## src/rtl/st4_mem_access_unit_if.sv

```systemverilog
// Request/response and data-memory bundle for the MEM-stage access unit.
// master: the access unit; slave: pipeline plus memory side.
interface st4_mem_access_unit_if #(
  parameter int ADDR_W = 16,
  parameter int MEM_AW = 15,
  parameter int DATA_W = 16
);
  // pipeline request / response
  logic              req_valid;
  logic              req_ready;
  logic [1:0]        req_mem_read;
  logic [1:0]        req_mem_write;
  logic [ADDR_W-1:0] req_addr;
  logic [DATA_W-1:0] req_wdata;
  logic              resp_valid;
  logic [DATA_W-1:0] resp_data;
  logic              resp_err;
  // data memory port
  logic              mem_re;
  logic              mem_we;
  logic [MEM_AW-1:0] mem_addr;
  logic [DATA_W-1:0] mem_wdata;
  logic [DATA_W-1:0] mem_rdata;

  modport master (
    input  req_valid,
    output req_ready,
    input  req_mem_read,
    input  req_mem_write,
    input  req_addr,
    input  req_wdata,
    output resp_valid,
    output resp_data,
    output resp_err,
    output mem_re,
    output mem_we,
    output mem_addr,
    output mem_wdata,
    input  mem_rdata
  );

  modport slave (
    output req_valid,
    input  req_ready,
    output req_mem_read,
    output req_mem_write,
    output req_addr,
    output req_wdata,
    input  resp_valid,
    input  resp_data,
    input  resp_err,
    input  mem_re,
    input  mem_we,
    input  mem_addr,
    input  mem_wdata,
    output mem_rdata
  );
endinterface

```

## src/rtl/st4_mem_access_unit.sv

```systemverilog
// MEM-stage load/store initiator for a 16-bit-word data memory.
// Ports: clk, rst (sync, active-high), bus (st4_mem_access_unit_if.master).
module st4_mem_access_unit #(
  parameter int ADDR_W = 16,
  parameter int MEM_AW = 15,
  parameter int DATA_W = 16
) (
  input  logic                  clk,
  input  logic                  rst,
  st4_mem_access_unit_if.master bus
);

  localparam logic [2:0] S_IDLE    = 3'd0;
  localparam logic [2:0] S_RD      = 3'd1;
  localparam logic [2:0] S_RD_WAIT = 3'd2;
  localparam logic [2:0] S_WR      = 3'd3;
  localparam logic [2:0] S_RESP    = 3'd4;

  // OP_LW is zero so cleared registers select a plain word path
  localparam logic [1:0] OP_LW  = 2'd0;
  localparam logic [1:0] OP_LBU = 2'd1;
  localparam logic [1:0] OP_SW  = 2'd2;
  localparam logic [1:0] OP_SB  = 2'd3;

  logic [2:0]        r_state;
  logic [1:0]        r_op;
  logic [ADDR_W-1:0] r_addr;
  logic [DATA_W-1:0] r_wdata;
  logic [DATA_W-1:0] r_word;
  logic [DATA_W-1:0] r_resp_data;
  logic              r_resp_err;

  logic              w_none;
  logic              w_illegal;
  logic              w_err;
  logic [1:0]        w_op;
  logic              w_a0;
  logic [7:0]        w_lane;
  logic [DATA_W-1:0] w_sb_word;
  logic [MEM_AW-1:0] w_mem_addr;

  assign w_a0 = bus.req_addr[0];

  assign w_none =
    (bus.req_mem_read == 2'b00) &&
    (bus.req_mem_write == 2'b00);

  assign w_illegal =
    ((bus.req_mem_read != 2'b00) &&
     (bus.req_mem_write != 2'b00)) ||
    (bus.req_mem_read == 2'b11) ||
    (bus.req_mem_write == 2'b11);

  always_comb begin
    w_err = 1'b0;
    w_op  = OP_LW;
    unique case (1'b1)
      w_none: begin
        w_err = 1'b0;
      end
      w_illegal: begin
        w_err = 1'b1;
      end
      (!w_illegal && bus.req_mem_read == 2'b01): begin
        w_op  = OP_LW;
        w_err = w_a0;
      end
      (!w_illegal && bus.req_mem_read == 2'b10): begin
        w_op  = OP_LBU;
      end
      (!w_illegal && bus.req_mem_write == 2'b01): begin
        w_op  = OP_SW;
        w_err = w_a0;
      end
      (!w_illegal && bus.req_mem_write == 2'b10): begin
        w_op  = OP_SB;
      end
      default: begin
        w_err = 1'b0;
      end
    endcase
  end

  // lane of the word arriving from memory in RD_WAIT
  assign w_lane = r_addr[0] ?
    bus.mem_rdata[15:8] : bus.mem_rdata[7:0];

  // store-byte merge: replace one lane, keep the other
  assign w_sb_word = r_addr[0] ?
    {r_wdata[7:0], r_word[7:0]} :
    {r_word[15:8], r_wdata[7:0]};

  assign w_mem_addr = r_addr[ADDR_W-1:1];

  always_ff @(posedge clk) begin
    if (rst) begin
      r_state     <= S_IDLE;
      r_op        <= OP_LW;
      r_addr      <= '0;
      r_wdata     <= '0;
      r_word      <= '0;
      r_resp_data <= '0;
      r_resp_err  <= 1'b0;
    end else begin
      case (r_state)
        S_IDLE: begin
          if (bus.req_valid && !w_none) begin
            r_op    <= w_op;
            r_addr  <= bus.req_addr;
            r_wdata <= bus.req_wdata;
            if (w_err) begin
              r_resp_data <= '0;
              r_resp_err  <= 1'b1;
              r_state     <= S_RESP;
            end else if (w_op == OP_SW) begin
              r_state <= S_WR;
            end else begin
              r_state <= S_RD;
            end
          end
        end
        S_RD: begin
          r_state <= S_RD_WAIT;
        end
        S_RD_WAIT: begin
          r_word <= bus.mem_rdata;
          if (r_op == OP_SB) begin
            r_state <= S_WR;
          end else begin
            r_resp_data <= (r_op == OP_LW) ?
              bus.mem_rdata : {8'h00, w_lane};
            r_resp_err  <= 1'b0;
            r_state     <= S_RESP;
          end
        end
        S_WR: begin
          r_resp_data <= '0;
          r_resp_err  <= 1'b0;
          r_state     <= S_RESP;
        end
        S_RESP: begin
          r_state <= S_IDLE;
        end
        default: begin
          r_state <= S_IDLE;
        end
      endcase
    end
  end

  assign bus.req_ready  = (r_state == S_IDLE);
  assign bus.resp_valid = (r_state == S_RESP);
  assign bus.resp_data  = r_resp_data;
  assign bus.resp_err   = r_resp_err;

  // enables gated by rst so an aborted write never reaches memory
  assign bus.mem_re = !rst && (r_state == S_RD);
  assign bus.mem_we = !rst && (r_state == S_WR);

  assign bus.mem_addr  = w_mem_addr;
  assign bus.mem_wdata = (r_op == OP_SB) ?
    w_sb_word : r_wdata;

endmodule

```

## src/flat_wrapper.sv

```systemverilog
// flat-port wrapper written by rule: the top's interface ports become plain ports
module st4_mem_access_unit_flat 
#(
  parameter int ADDR_W = 16,
  parameter int MEM_AW = 15,
  parameter int DATA_W = 16
)
  (clk, rst, bus_req_valid, bus_req_ready, bus_req_mem_read, bus_req_mem_write, bus_req_addr, bus_req_wdata, bus_resp_valid, bus_resp_data, bus_resp_err, bus_mem_re, bus_mem_we, bus_mem_addr, bus_mem_wdata, bus_mem_rdata);
  st4_mem_access_unit_if #(.ADDR_W(ADDR_W), .MEM_AW(MEM_AW), .DATA_W(DATA_W)) bus_i ();
  input  logic clk;
  input  logic rst;
  input wire logic [$bits(bus_i.req_valid)-1:0] bus_req_valid;
  output wire logic [$bits(bus_i.req_ready)-1:0] bus_req_ready;
  input wire logic [$bits(bus_i.req_mem_read)-1:0] bus_req_mem_read;
  input wire logic [$bits(bus_i.req_mem_write)-1:0] bus_req_mem_write;
  input wire logic [$bits(bus_i.req_addr)-1:0] bus_req_addr;
  input wire logic [$bits(bus_i.req_wdata)-1:0] bus_req_wdata;
  output wire logic [$bits(bus_i.resp_valid)-1:0] bus_resp_valid;
  output wire logic [$bits(bus_i.resp_data)-1:0] bus_resp_data;
  output wire logic [$bits(bus_i.resp_err)-1:0] bus_resp_err;
  output wire logic [$bits(bus_i.mem_re)-1:0] bus_mem_re;
  output wire logic [$bits(bus_i.mem_we)-1:0] bus_mem_we;
  output wire logic [$bits(bus_i.mem_addr)-1:0] bus_mem_addr;
  output wire logic [$bits(bus_i.mem_wdata)-1:0] bus_mem_wdata;
  input wire logic [$bits(bus_i.mem_rdata)-1:0] bus_mem_rdata;
  assign bus_i.req_valid = bus_req_valid;
  assign bus_req_ready = bus_i.req_ready;
  assign bus_i.req_mem_read = bus_req_mem_read;
  assign bus_i.req_mem_write = bus_req_mem_write;
  assign bus_i.req_addr = bus_req_addr;
  assign bus_i.req_wdata = bus_req_wdata;
  assign bus_resp_valid = bus_i.resp_valid;
  assign bus_resp_data = bus_i.resp_data;
  assign bus_resp_err = bus_i.resp_err;
  assign bus_mem_re = bus_i.mem_re;
  assign bus_mem_we = bus_i.mem_we;
  assign bus_mem_addr = bus_i.mem_addr;
  assign bus_mem_wdata = bus_i.mem_wdata;
  assign bus_i.mem_rdata = bus_mem_rdata;
  st4_mem_access_unit #(.ADDR_W(ADDR_W), .MEM_AW(MEM_AW), .DATA_W(DATA_W)) u_core (.clk(clk), .rst(rst), .bus(bus_i));
endmodule
```

## config.mk

```make
export PLATFORM = ihp-sg13g2
export DESIGN_NAME = st4_mem_access_unit_flat
export DESIGN_NICKNAME = d
export VERILOG_FILES = /design/src/rtl/st4_mem_access_unit_if.sv /design/src/rtl/st4_mem_access_unit.sv /design/src/flat_wrapper.sv
export SDC_FILE = /design/constraint.sdc
export NUM_CORES = 1
export LEC_CHECK = 0
export ABC_AREA = 1
export BUFFER_PORTS_ARGS = -buffer_cell sg13g2_buf_4
export CAP_MARGIN = 10
export CORE_ASPECT_RATIO = 2
export CORE_UTILIZATION = 45
export DETAILED_ROUTE_END_ITERATION = 10
export PLACE_DENSITY = 0.78
export SLEW_MARGIN = 20
export SYNTH_ARGS = -nofsm -noshare
export SYNTH_HDL_FRONTEND = slang
export SYNTH_SLANG_ARGS = --single-unit
```

## constraint.sdc

```tcl
create_clock -name clk -period 1.25 [get_ports clk]
set_input_delay 0.1875 -clock clk [delete_from_list [all_inputs] [get_ports clk]]
set_output_delay 0.1875 -clock clk [all_outputs]
set_load 0.02 [all_outputs]
```

==> results by group, run 1 <==
Layout
  • Fillers: 715
  • Ant. Diodes: 0
  • Share of cells above drive strength 1: 29.09%
  • Final Util: 68.58%
  • Nets@finish: 731
  • Storage cell area: 3433 sq um
  • Multi-input gate area: 2683 sq um
  • Layout area overhead: 49.01%

Clocking
  • CTS clock-pin slew for the worst setup and hold paths: 0.03 ns
  • Clock buffer depth: 2
  • H-tree depth: 4
  • CTS tree: done
  • Sink Count: 70
  • Number of CTS-inserted buffers: 17
  • Clk Latency, worst-skew pair: 0.30 ns
  • CTS root buffer: buf_8

Setup path
  • CP Max Fanout: 7
  • Worst R2R Start: u_core.r_state[1]$_SDFFE_PP0P_
  • R2R depth: 10
  • Arrival time worst endpoint: 1.10 ns
  • Kind of critical path: flip-flop to output pin
  • Startpoint Class: flip-flop
  • CP peak stage delay: 0.19 ns
  • Critical-path cell list: nand2_2, inv_4, nand2_2, buf_8, buf_8, o21ai_1, buf_4
  • RR Endpoint: u_core.bus.resp_data[5]$_SDFFE_PP0P_
  • Slowest CP cell: dfrbpq_2
  • Crit. End Element: output pin
  • Worst reg-to-reg setup slack: 0 ns
  • CP required: 1.06 ns

Run status
  • Failing checks: fanout limit, setup timing
  • Status: finished with violations

Global routing
  • Grt ovf: 0
  • Vias in the first global route: 3568
  • Largest net degree at the start of global routing: 17
  • Initial antenna violation count: 0
  • Tot GR Track Use: 8.760%
  • First-pass GRT wire length: 23820 um

Route
  • Iteration-0 DRC Markers: 157
  • Vias: 3552
  • Final antenna-violating net count: 0
  • Router iterations before antenna repair: 4
  • Routed wl Metal4: 417 um
  • WL/cell: 22.86 um
  • DR WL Metal3: 5386 um
  • Wirelength, routed: 15640 um
  • DRC: 0
  • Wire length on Metal2: 9836 um
  • Vias/cell: 5.193

Timing
  • Fin crit share: 102.7%
  • Endpoints failing hold: 0
  • Worst setup margin: -0.03389 ns
  • Count of pins over their slew limit: 0
  • Pins over their fanout limit: 1
  • RSZ-0062 raised after global routing: true
  • Final min period: 1.284 ns
  • Worst Tran Pin Value: 0.1868 ns
  • Final setup fails: 8
  • Worst Skew: 0.006838 ns
  • Final setup TNS: -0.1670 ns
  • Rel. slew slack: 92.55%
  • Fmax: 0.7789 GHz

Synthesis
  • Mapped cell area: 6726 sq um
  • Synth warn: 1
  • Post-synthesis sequential area ratio: 50.99%
  • Post-Syn Instances: 460
  • Synthesized area per cell: 14.62 sq um
  • FF+latch count, synth: 70
  • Yosys cell types: 27

Floorplan
  • Std-Cell Rows: 45
  • # IOs: 107
  • Initial Utilization: 46.02%
  • Die H: 207.9 um
  • DIE AREA: 25250 sq um
  • Tap cells: 0
  • Die X: 121.5 um
  • Core area: 14620 sq um

Place
  • Placer Congestion: 0.5390
  • Final HPWL DP: 12760 um
  • I/O Buffers: 106

Run
  • Max Cap Viol: 0

Min path
  • WHS Endpoint: u_core.r_state[2]$_SDFFE_PP0P_
  • Hold Path Origin: rst
  • Worst min path class: input port to flip-flop
  • Hold Path Cell Cnt: 2

Power and ir drop
  • Peak VDD IR: 8.383 mV
  • Power Density: 726.2 nW/um^2
  • LEAKAGE: 368.6 nW
-- power breakdown --
group          switching [mW]  total (mW)  internal (mW)
clock                   0.804        2.74           1.94
sequential             0.0806        3.38           3.30
combinational           0.577        1.15          0.576
-- layout by cell type, fill, tap and decap left out, types with 15 or more instances in the layout --
cell	Yosys	layout
inv_1	58	66
buf_4	1	113
tiehi	1	70
buf_16	0	18
nand3_1	18	18
nand2_1	73	66
o21ai_1	52	52
a21oi_1	62	58
nand2b_1	18	18
buf_2	6	15
dfrbpq_1	70	68
buf_1	31	31
-- worst max path at each step --
stage,startpoint,end,slack [ns],cells after the start
after global routing,u_core.r_state[1]$_SDFFE_PP0P_,u_core.bus.resp_data[5]$_SDFFE_PP0P_,-0.14,10
after global placement,u_core.r_state[2]$_SDFFE_PP0P_,u_core.r_addr[5]$_SDFFE_PP0P_,-0.001,6
after floorplan,u_core.r_state[2]$_SDFFE_PP0P_,u_core.bus.resp_data[10]$_SDFFE_PP0P_,0.13,7
after CTS,u_core.r_op[1]$_SDFFE_PP0P_,bus_mem_wdata[6],-0.04,7
final,u_core.r_op[1]$_SDFFE_PP0P_,bus_mem_wdata[6],-0.03,7
after detailed placement,u_core.r_state[2]$_SDFFE_PP0P_,u_core.r_wdata[11]$_SDFFE_PP0P_,-0.03,6
-- synth_stat cells --
cell      instances  area, sq um
nor2_2            4        43.55
inv_1            58        315.7
buf_2             6        54.43
nand4_1           8        87.09
a21oi_2           1        14.52
a21o_1            1        12.70
nor3_2            2        32.66
inv_2             2        14.52
a22oi_1           8        86.79
dfrbpq_1         70         3429
o21ai_1          52        471.7
nand2_2           2        21.77
and2_1            1        9.072
nand3_1          18        163.3
tiehi             1        7.258
buf_1            31        225.0
buf_4             1        14.52
a21oi_1          62        562.5
nor4_1            1        10.89
nand2b_2          8        116.1
nand2_1          73        529.8
nor2b_2           9        114.3
buf_8             2        47.17
nor3_1            4        36.29
nor2b_1          10        90.72
nor2_1            7        50.80
nand2b_1         18        163.3
-- worst max-delay path, delay by kind of cell, from the launching register on --
family	cells	cell delay, ns
DFF	1	0.19
buffers and inverters	4	0.36
AOI/OAI and AO/OA	1	0.10
and+or+nand+nor	2	0.16
-- sequential cells by signal, summed over array words and instances, names as in the netlist --
name                  cells
u_core.r_op               2
u_core.r_word            16
u_core.bus.resp_err       1
u_core.r_addr            16
u_core.r_wdata           16
u_core.bus.resp_data     16
u_core.r_state            3
-- metrics by stage --
stage,area (sq um),instances,power (mW),setup WS (ns),hold WS (ns)
CTS,9805,677,7.291,-0.04091,0.03567
floorplan,7227,529,4.020,0.1266,0.2638
global route,10020,684,7.532,-0.1365,0.02052
detailed placement,8863,645,4.518,-0.03034,0.2806
global placement,8863,645,4.489,-0.0009941,0.2773
finish,10020,684,7.278,-0.03389,0.05301
-- routing by layer --
layer / part of all wire [%] / up-vias / GRT usage (%)
Metal1: - / 1915 / -
Metal5: 0 / - / 0
Metal3: 34 / 80 / 10.96
Metal4: 2.7 / 0 / 0.1638
Metal2: 63 / 1557 / 25.43
-- what timing repair did --
item | in CTS | in global routing
endpoints found under the setup margin | 40 | 47
pin swaps | 4 | 9
setup buffers | 5 | 7
gates resized for setup | 21 | 24
hold buffers | 0 | 0
-- kinds of logic (layout without fill, tap and decap cells) --
family,Yosys count,in the layout,synth area share (%)
compound gates,124,124,17.07
buf+inv,100,255,9.982
flops,70,70,50.99
other cells,1,70,0.1079
simple gates,165,165,21.85
-- area by class of cell --
type                       instances  share of cell area (%)
clock buffer                      17                   7.476
multi-input combinational        289                   26.77
timing repair buffer             168                   22.52
sequential                        70                   34.25
tie                               70                   5.069
inverter                          60                   3.367
clock inverter                    10                  0.5431
(Power assumes the default switching activity.)
==> run 2: changes to the inputs <==
--- a/config.mk
+++ b/config.mk
@@ -5,13 +5,12 @@
 export SDC_FILE = /design/constraint.sdc
 export NUM_CORES = 1
 export LEC_CHECK = 0
-export ABC_AREA = 1
 export BUFFER_PORTS_ARGS = -buffer_cell sg13g2_buf_4
 export CAP_MARGIN = 10
 export CORE_ASPECT_RATIO = 2
 export CORE_UTILIZATION = 45
 export DETAILED_ROUTE_END_ITERATION = 10
-export PLACE_DENSITY = 0.78
+export PLACE_DENSITY = 0.79
 export SLEW_MARGIN = 20
 export SYNTH_ARGS = -nofsm -noshare
 export SYNTH_HDL_FRONTEND = slang
==> results by group, run 2 <==
Floorplan
  • Core area: 13970 sq um (-4.4%)
  • Tap cells: 0 (unchanged)
  • Initial Utilization: 45.97% (-0.047 points)
  • DIE AREA: 24370 sq um (-3.5%)
  • # IOs: 107 (unchanged)
  • Std-Cell Rows: 44 (-2.2%)
  • Die H: 204.0 um (-1.9%)
  • Die X: 119.5 um (-1.6%)

Synthesis
  • Synth top cells by count: nand2_1, dfrbpq_1, a21oi_1
  • Mapped cell area: 6423 sq um (-4.5%)
  • Synthesized area per cell: 15.82 sq um (+8.2%)
  • FF+latch count, synth: 70 (unchanged)
  • Post-synthesis sequential area ratio: 53.39% (+2.4 points)
  • Primary FF master, synth: dfrbpq_1
  • Synth warn: 1 (unchanged)
  • Post-Syn Instances: 406 (-12%)
  • Top cell type's share of synthesized area: 53.39% (+2.4 points)
  • Synth area leaders: dfrbpq_1, nand2_1, a21oi_1
  • Yosys cell types: 25 (-7.4%)
  • Yosys top cell by area: dfrbpq_1
  • Most frequent cell after synthesis: nand2_1

Timing
  • Endpoints failing hold: 0 (unchanged)
  • Final setup fails: 0 (-8)
  • Worst Tran Pin Value: 0.2168 ns (+0.02992 ns)
  • Fin crit share: 96.63% (-6.1 points)
  • Final setup TNS: 0 ns (+0.1670 ns)
  • Pins over their fanout limit: 1 (unchanged)
  • Fmax: 0.8279 GHz (+6.3%)
  • Final min period: 1.208 ns (-0.07606 ns)
  • RSZ-0062 raised after global routing: true
  • Count of pins over their slew limit: 0 (unchanged)
  • Rel. slew slack: 91.36% (-1.2 points)
  • Worst Skew: 0.003141 ns (-0.003698 ns)

Power and ir drop
  • Flop pwr share: 48.5% (+2.0 points)
  • Sw frac: 17.52% (-2.6 points)
  • LEAKAGE: 349.8 nW (-5.1%)
  • Switching power: 1.157 mW (-21%)
  • Power Density: 685.3 nW/um^2 (-5.6%)
  • Peak VDD IR: 4.937 mV (-41%)
  • Clock Power Share: 41.1% (+3.4 points)
  • Internal: 5.448 mW (-6.3%)
  • Logic pwr share: 10.3% (-5.5 points)

Layout
  • Most frequent cells in the layout: nand2_1, buf_4, tiehi
  • Finished Layout Cells: 630 (-7.9%)
  • Final Util: 69.00% (+0.42 points)
  • Fillers: 664 (-7.1%)
  • Nets@finish: 677 (-7.4%)
  • Most common cell after layout, fill and taps aside: nand2_1
  • Ant. Diodes: 0 (unchanged)
  • Layout area overhead: 50.08%
  • Finished Cell Area: 9640 sq um (-3.8%)
  • Share of cells above drive strength 1: 23.81% (-5.3 points)

Setup path
  • Crit. End Element: output pin
  • Arrival time worst endpoint: 1.02 ns (-0.08 ns)
  • CP Max Fanout: 7 (unchanged)
  • Startpoint Class: flip-flop
  • Kind of critical path: flip-flop to output pin
  • CP required: 1.06 ns (about the same)
  • Slowest CP cell: dfrbpq_1
  • R2R depth: 6 (-4)
  • Critical-path cell list: buf_2, nor3_1, buf_4
  • CP peak stage delay: 0.23 ns (+0.04 ns)

Min path
  • Worst min path class: input port to flip-flop
  • Hold Path Cell Cnt: 3 (+1)

Route
  • Vias: 3324 (-6.4%)
  • Iteration-0 DRC Markers: 201 (+28%)
  • Wirelength, routed: 14660 um (-6.3%)
  • Final antenna-violating net count: 0 (unchanged)
  • Wire length on Metal2: 9071 um (-7.8%)
  • Routed wl Metal4: 385 um (-7.7%)
  • Vias/cell: 5.276 (+1.6%)
  • Router iterations before antenna repair: 4 (unchanged)
  • WL/cell: 23.27 um (+1.8%)
  • DRC: 0 (unchanged)
  • DR WL Metal3: 5200 um (-3.5%)

Place
  • Final HPWL DP: 12050 um (-5.6%)
  • Placed instance area: 8627 sq um (-2.7%)
  • Dpl cells: 591 (-8.4%)
  • Placer Congestion: 0.5204 (-3.5%)
  • I/O Buffers: 106 (unchanged)

Global routing
  • First-pass GRT wire length: 22640 um (-4.9%)
  • Vias in the first global route: 3344 (-6.3%)
  • Initial antenna violation count: 0 (unchanged)
  • Grt ovf: 0 (unchanged)
  • Tot GR Track Use: 8.639% (-0.12 points)
  • Largest net degree at the start of global routing: 17 (unchanged)

Clocking
  • Clk Latency, worst-skew pair: 0.30 ns (about the same)
  • CTS tree: done
  • CTS root buffer: buf_8
  • Number of CTS-inserted buffers: 17 (unchanged)
  • Sink Count: 70 (unchanged)
  • H-tree depth: 4 (unchanged)
  • Hold Buf Count CTS: 0 (unchanged)
  • CTS clock-pin slew for the worst setup and hold paths: 0.03 ns (about the same)
  • Clock buffer depth: 2 (unchanged)

Run
  • Max Cap Viol: 0 (unchanged)

Run status
  • Failing checks: fanout limit
  • Status: finished with violations
-- run 2: cell types whose count changed in the layout (fill, tap and decap cells not counted), moves of 9 or more --
cell / before / now
nand2_1: 66 / 115
inv_1: 66 / 24
o21ai_1: 52 / 19
mux2_1: 0 / 24
nand3_1: 18 / 2
nand2b_1: 18 / 5
buf_4: 113 / 101
buf_1: 31 / 42
nor2b_2: 9 / 0
-- run 2: timing repair --
| action | CTS | global route |
|---|---|---|
| setup buffers | 0 | 12 |
| endpoints found under the setup margin | 16 | 28 |
| hold endpoints to repair | 0 | 0 |
| pin swaps | 0 | 2 |
| gates cloned | 0 | 0 |
| gates resized for setup | 8 | 16 |
-- run 2: layout make-up --
class / count / area (sq um) / area share (%)
tie cells: 70 / 508.0 / 5.270
flip-flops and latches: 70 / 3435 / 35.63
clock buffers: 17 / 749.3 / 7.773
multi-input cells: 283 / 2649 / 27.48
repair buffers: 166 / 2168 / 22.49
inverters: 14 / 76.20 / 0.7905
clock inverters: 10 / 54.43 / 0.5647
-- run 2: worst paths after layout --
| check | from | end | slack, ns |
|---|---|---|---|
| max | u_core.r_state[0]$_SDFFE_PP0P_ | bus_resp_valid | 0.04 |
| max reg2reg | u_core.r_state[0]$_SDFFE_PP0P_ | u_core.r_op[1]$_SDFFE_PP0P_ | 0.07 |
| min | bus_req_wdata[1] | u_core.r_wdata[1]$_SDFFE_PP0P_ | 0.06 |
| min reg2reg | u_core.bus.resp_err$_SDFFE_PP0P_ | u_core.bus.resp_err$_SDFFE_PP0P_ | 0.29 |
-- run 2: critical path: cells and delay by family (launching register included) --
family	cells	cell delay, ns
buffers and inverters	2	0.30
flip-flops	1	0.23
AND/OR/NAND/NOR	1	0.19
-- run 2: kinds of logic (layout without fill, tap and decap cells) --
group	after synthesis	in the layout	synth area share, %
compound gates	86	86	12.43
xor+xnor	2	2	0.4520
buf+inv	52	207	5.593
flops	70	70	53.39
mux	24	24	6.780
other cells	1	70	0.1130
simple gates	171	171	21.24
-- run 2: routing by layer --
metal / share of wire (%) / track usage (%)
Metal2: 62 / 24.71
Metal3: 35 / 11.17
Metal4: 2.6 / 0.1512
Metal5: 0 / 0
-- run 2: power groups by stage --
stage	Clock [mW]	Sequential, mW	Combinational (mW)
6_report	2.72	3.21	0.683
5_1_grt	2.84	3.21	0.742
4_1_cts	2.75	3.21	0.651
3_5_place_dp	0	3.23	0.645
3_3_place_gp	0	3.23	0.628
2_1_floorplan	0	3.22	0.317
-- run 2: per-stage QoR --
step	worst slack [ns]	power (mW)	hold slack, ns
final	0.04218	6.606	0.06225
after global routing	-0.01478	6.800	0.04062
after CTS	0.002378	6.610	0.04509
after detailed placement	0.04484	3.879	0.2922
after global placement	0.07567	3.859	0.2826
after floorplan	0.1268	3.535	0.2755
==> run 3: changes to the inputs <==
--- a/config.mk
+++ b/config.mk
@@ -5,7 +5,7 @@
 export SDC_FILE = /design/constraint.sdc
 export NUM_CORES = 1
 export LEC_CHECK = 0
-export BUFFER_PORTS_ARGS = -buffer_cell sg13g2_buf_4
+export BUFFER_PORTS_ARGS = -buffer_cell sg13g2_buf_2
 export CAP_MARGIN = 10
 export CORE_ASPECT_RATIO = 2
 export CORE_UTILIZATION = 45
==> results by group, run 3 (synthesis gave the netlist of run 2 again) <==
Setup path
  • Kind of critical path: flip-flop to output pin
  • Worst reg-to-reg setup slack: 0.13 ns (+0.06 ns)
  • Worst R2R Start: u_core.r_state[2]$_SDFFE_PP0P_
  • CP Max Fanout: 8 (+1)
  • CP required: 1.06 ns (about the same)
  • Arrival time worst endpoint: 1.03 ns (about the same)
  • Startpoint Class: flip-flop
  • Crit. End Element: output pin
  • CP startpoint: u_core.r_addr[0]$_SDFFE_PP0P_

Place
  • Placer Congestion: 0.5469 (+5.1%)
  • Final HPWL DP: 12090 um (+0.39%)
  • I/O Buffers: 106 (unchanged)
  • Dpl cells: 588 (-0.51%)

Timing
  • Pins over their fanout limit: 1 (unchanged)
  • Rel. slew slack: 89.08% (-2.3 points)
  • RSZ-0062 raised after global routing: true
  • Fmax: 0.8230 GHz (-0.60%)
  • Worst Skew: 0.006062 ns (+0.002921 ns)
  • Final setup fails: 0 (unchanged)
  • Count of pins over their slew limit: 0 (unchanged)
  • Fin crit share: 97.21% (+0.59 points)
  • Worst Tran Pin Value: 0.2739 ns (+0.05716 ns)
  • Endpoints failing hold: 0 (unchanged)
  • Hold_ws: 0.06609 ns (+0.003844 ns)
  • Final min period: 1.215 ns (+0.007314 ns)
  • Final setup TNS: 0 ns (unchanged)

Clocking
  • CTS root buffer: buf_8
  • Clk Latency, worst-skew pair: 0.29 ns (about the same)
  • Hold Buf Count CTS: 0 (unchanged)
  • CTS clock-pin slew for the worst setup and hold paths: 0.03 ns (about the same)
  • Clock buffer depth: 2 (unchanged)
  • Sink Count: 70 (unchanged)
  • H-tree depth: 4 (unchanged)
  • Setup bufs post-CTS: 0 (unchanged)
  • Number of CTS-inserted buffers: 17 (unchanged)
  • CTS tree: done
  • Post_cts resized: 8 (unchanged)

Power and ir drop
  • Switching power: 1.139 mW (-1.6%)
  • Flop pwr share: 49.6% (+1.1 points)
  • Power Density: 732.4 nW/um^2 (+6.9%)
  • LEAKAGE: 372.6 nW (+6.5%)
  • Sw frac: 17.60% (+0.079 points)
  • Peak VDD IR: 9.314 mV (+89%)
  • Pwr Total: 6.470 mW (-2.1%)
  • Logic pwr share: 8.5% (-1.8 points)
  • Clock Power Share: 41.9% (+0.8 points)
  • Internal: 5.331 mW (-2.1%)

Floorplan
  • Tap cells: 0 (unchanged)
  • Core area: 13970 sq um (unchanged)
  • Std-Cell Rows: 44 (unchanged)
  • DIE AREA: 24370 sq um (unchanged)
  • Initial Utilization: 45.97% (unchanged)
  • # IOs: 107 (unchanged)
  • Die X: 119.5 um (unchanged)
  • Die H: 204.0 um (unchanged)

Global routing
  • First-pass GRT wire length: 23010 um (+1.6%)
  • Grt ovf: 0 (unchanged)
  • Tot GR Track Use: 8.831% (+0.19 points)
  • Largest net degree at the start of global routing: 17 (unchanged)
  • Vias in the first global route: 3295 (-1.5%)
  • Initial antenna violation count: 0 (unchanged)

Layout
  • Final Util: 63.23% (-5.8 points)
  • Share of cells above drive strength 1: 24.72% (+0.91 points)
  • Finished Layout Cells: 615 (-2.4%)
  • Layout area overhead: 37.54%
  • Most frequent cells in the layout: buf_2, nand2_1, tiehi
  • Ant. Diodes: 0 (unchanged)
  • Nets@finish: 662 (-2.2%)
  • Most common cell after layout, fill and taps aside: buf_2

Route
  • Wire length on Metal2: 8945 um (-1.4%)
  • DR WL Metal3: 5373 um (+3.3%)
  • Iteration-0 DRC Markers: 217 (+8.0%)
  • Wirelength, routed: 14920 um (+1.8%)
  • Routed wl Metal4: 602 um (+56%)
  • Router iterations before antenna repair: 4 (unchanged)
  • WL/cell: 24.26 um (+4.3%)
  • Vias/cell: 5.363 (+1.6%)
  • DRC: 0 (unchanged)
  • Vias: 3298 (-0.78%)
  • Final antenna-violating net count: 0 (unchanged)
  • Top sig layer: Metal4

Min path
  • Worst min path class: input port to flip-flop
  • Hold Path Origin: bus_req_addr[6]

Run status
  • Failing checks: fanout limit
  • Status: finished with violations

Run
  • Max Cap Viol: 0 (unchanged)
==> run 3: power groups by stage <==
stage          Sequential (mW)  Combinational (mW)  Clock (mW)
2_1_floorplan             3.22               0.317           0
3_3_place_gp              3.23               0.530           0
3_5_place_dp              3.24               0.542           0
4_1_cts                   3.21               0.547        2.76
5_1_grt                   3.22               0.608        2.85
6_report                  3.21               0.550        2.71
==> run 3: worst max-delay path, stage by stage, from the launching register on <==
cell      delay (ns)
dfrbpq_2        0.23
nand3_1         0.10
buf_4           0.13
mux2_1          0.16
buf_2           0.11
==> run 3: final timing paths <==
| kind | endpoint | cells past startpoint |
|---|---|---|
| worst max-delay path | bus_mem_wdata[6] | 4 |
| worst min-delay path | u_core.r_addr[6]$_SDFFE_PP0P_ | 3 |
| worst max register to register | u_core.r_wdata[15]$_SDFFE_PP0P_ | 6 |
| worst min register to register | u_core.r_addr[15]$_SDFFE_PP0P_ | 2 |
==> run 3: area by class of cell <==
class	count	area (sq um)
fillers	742	5137
flip-flops and latches	70	3435
multi-input cells	283	2644
repair buffers	151	1368
clock buffers	17	749.3
tie cells	70	508.0
inverters	14	76.20
clock inverters	10	54.43
==> run 3: metrics by stage <==
stage | area, sq um | setup WS (ns)
3_3_place_gp | 7985 | 0.05596
6_report | 8834 | 0.03486
5_1_grt | 8834 | -0.03429
2_1_floorplan | 6931 | 0.1268
4_1_cts | 8809 | 0.009827
3_5_place_dp | 7985 | 0.005170
==> run 3: metal layers <==
metal	global-route usage, %	vias to the layer above
Metal1	-	1722
Metal2	25.46	1472
Metal3	11.29	104
Metal4	0.1134	0
Metal5	0	-
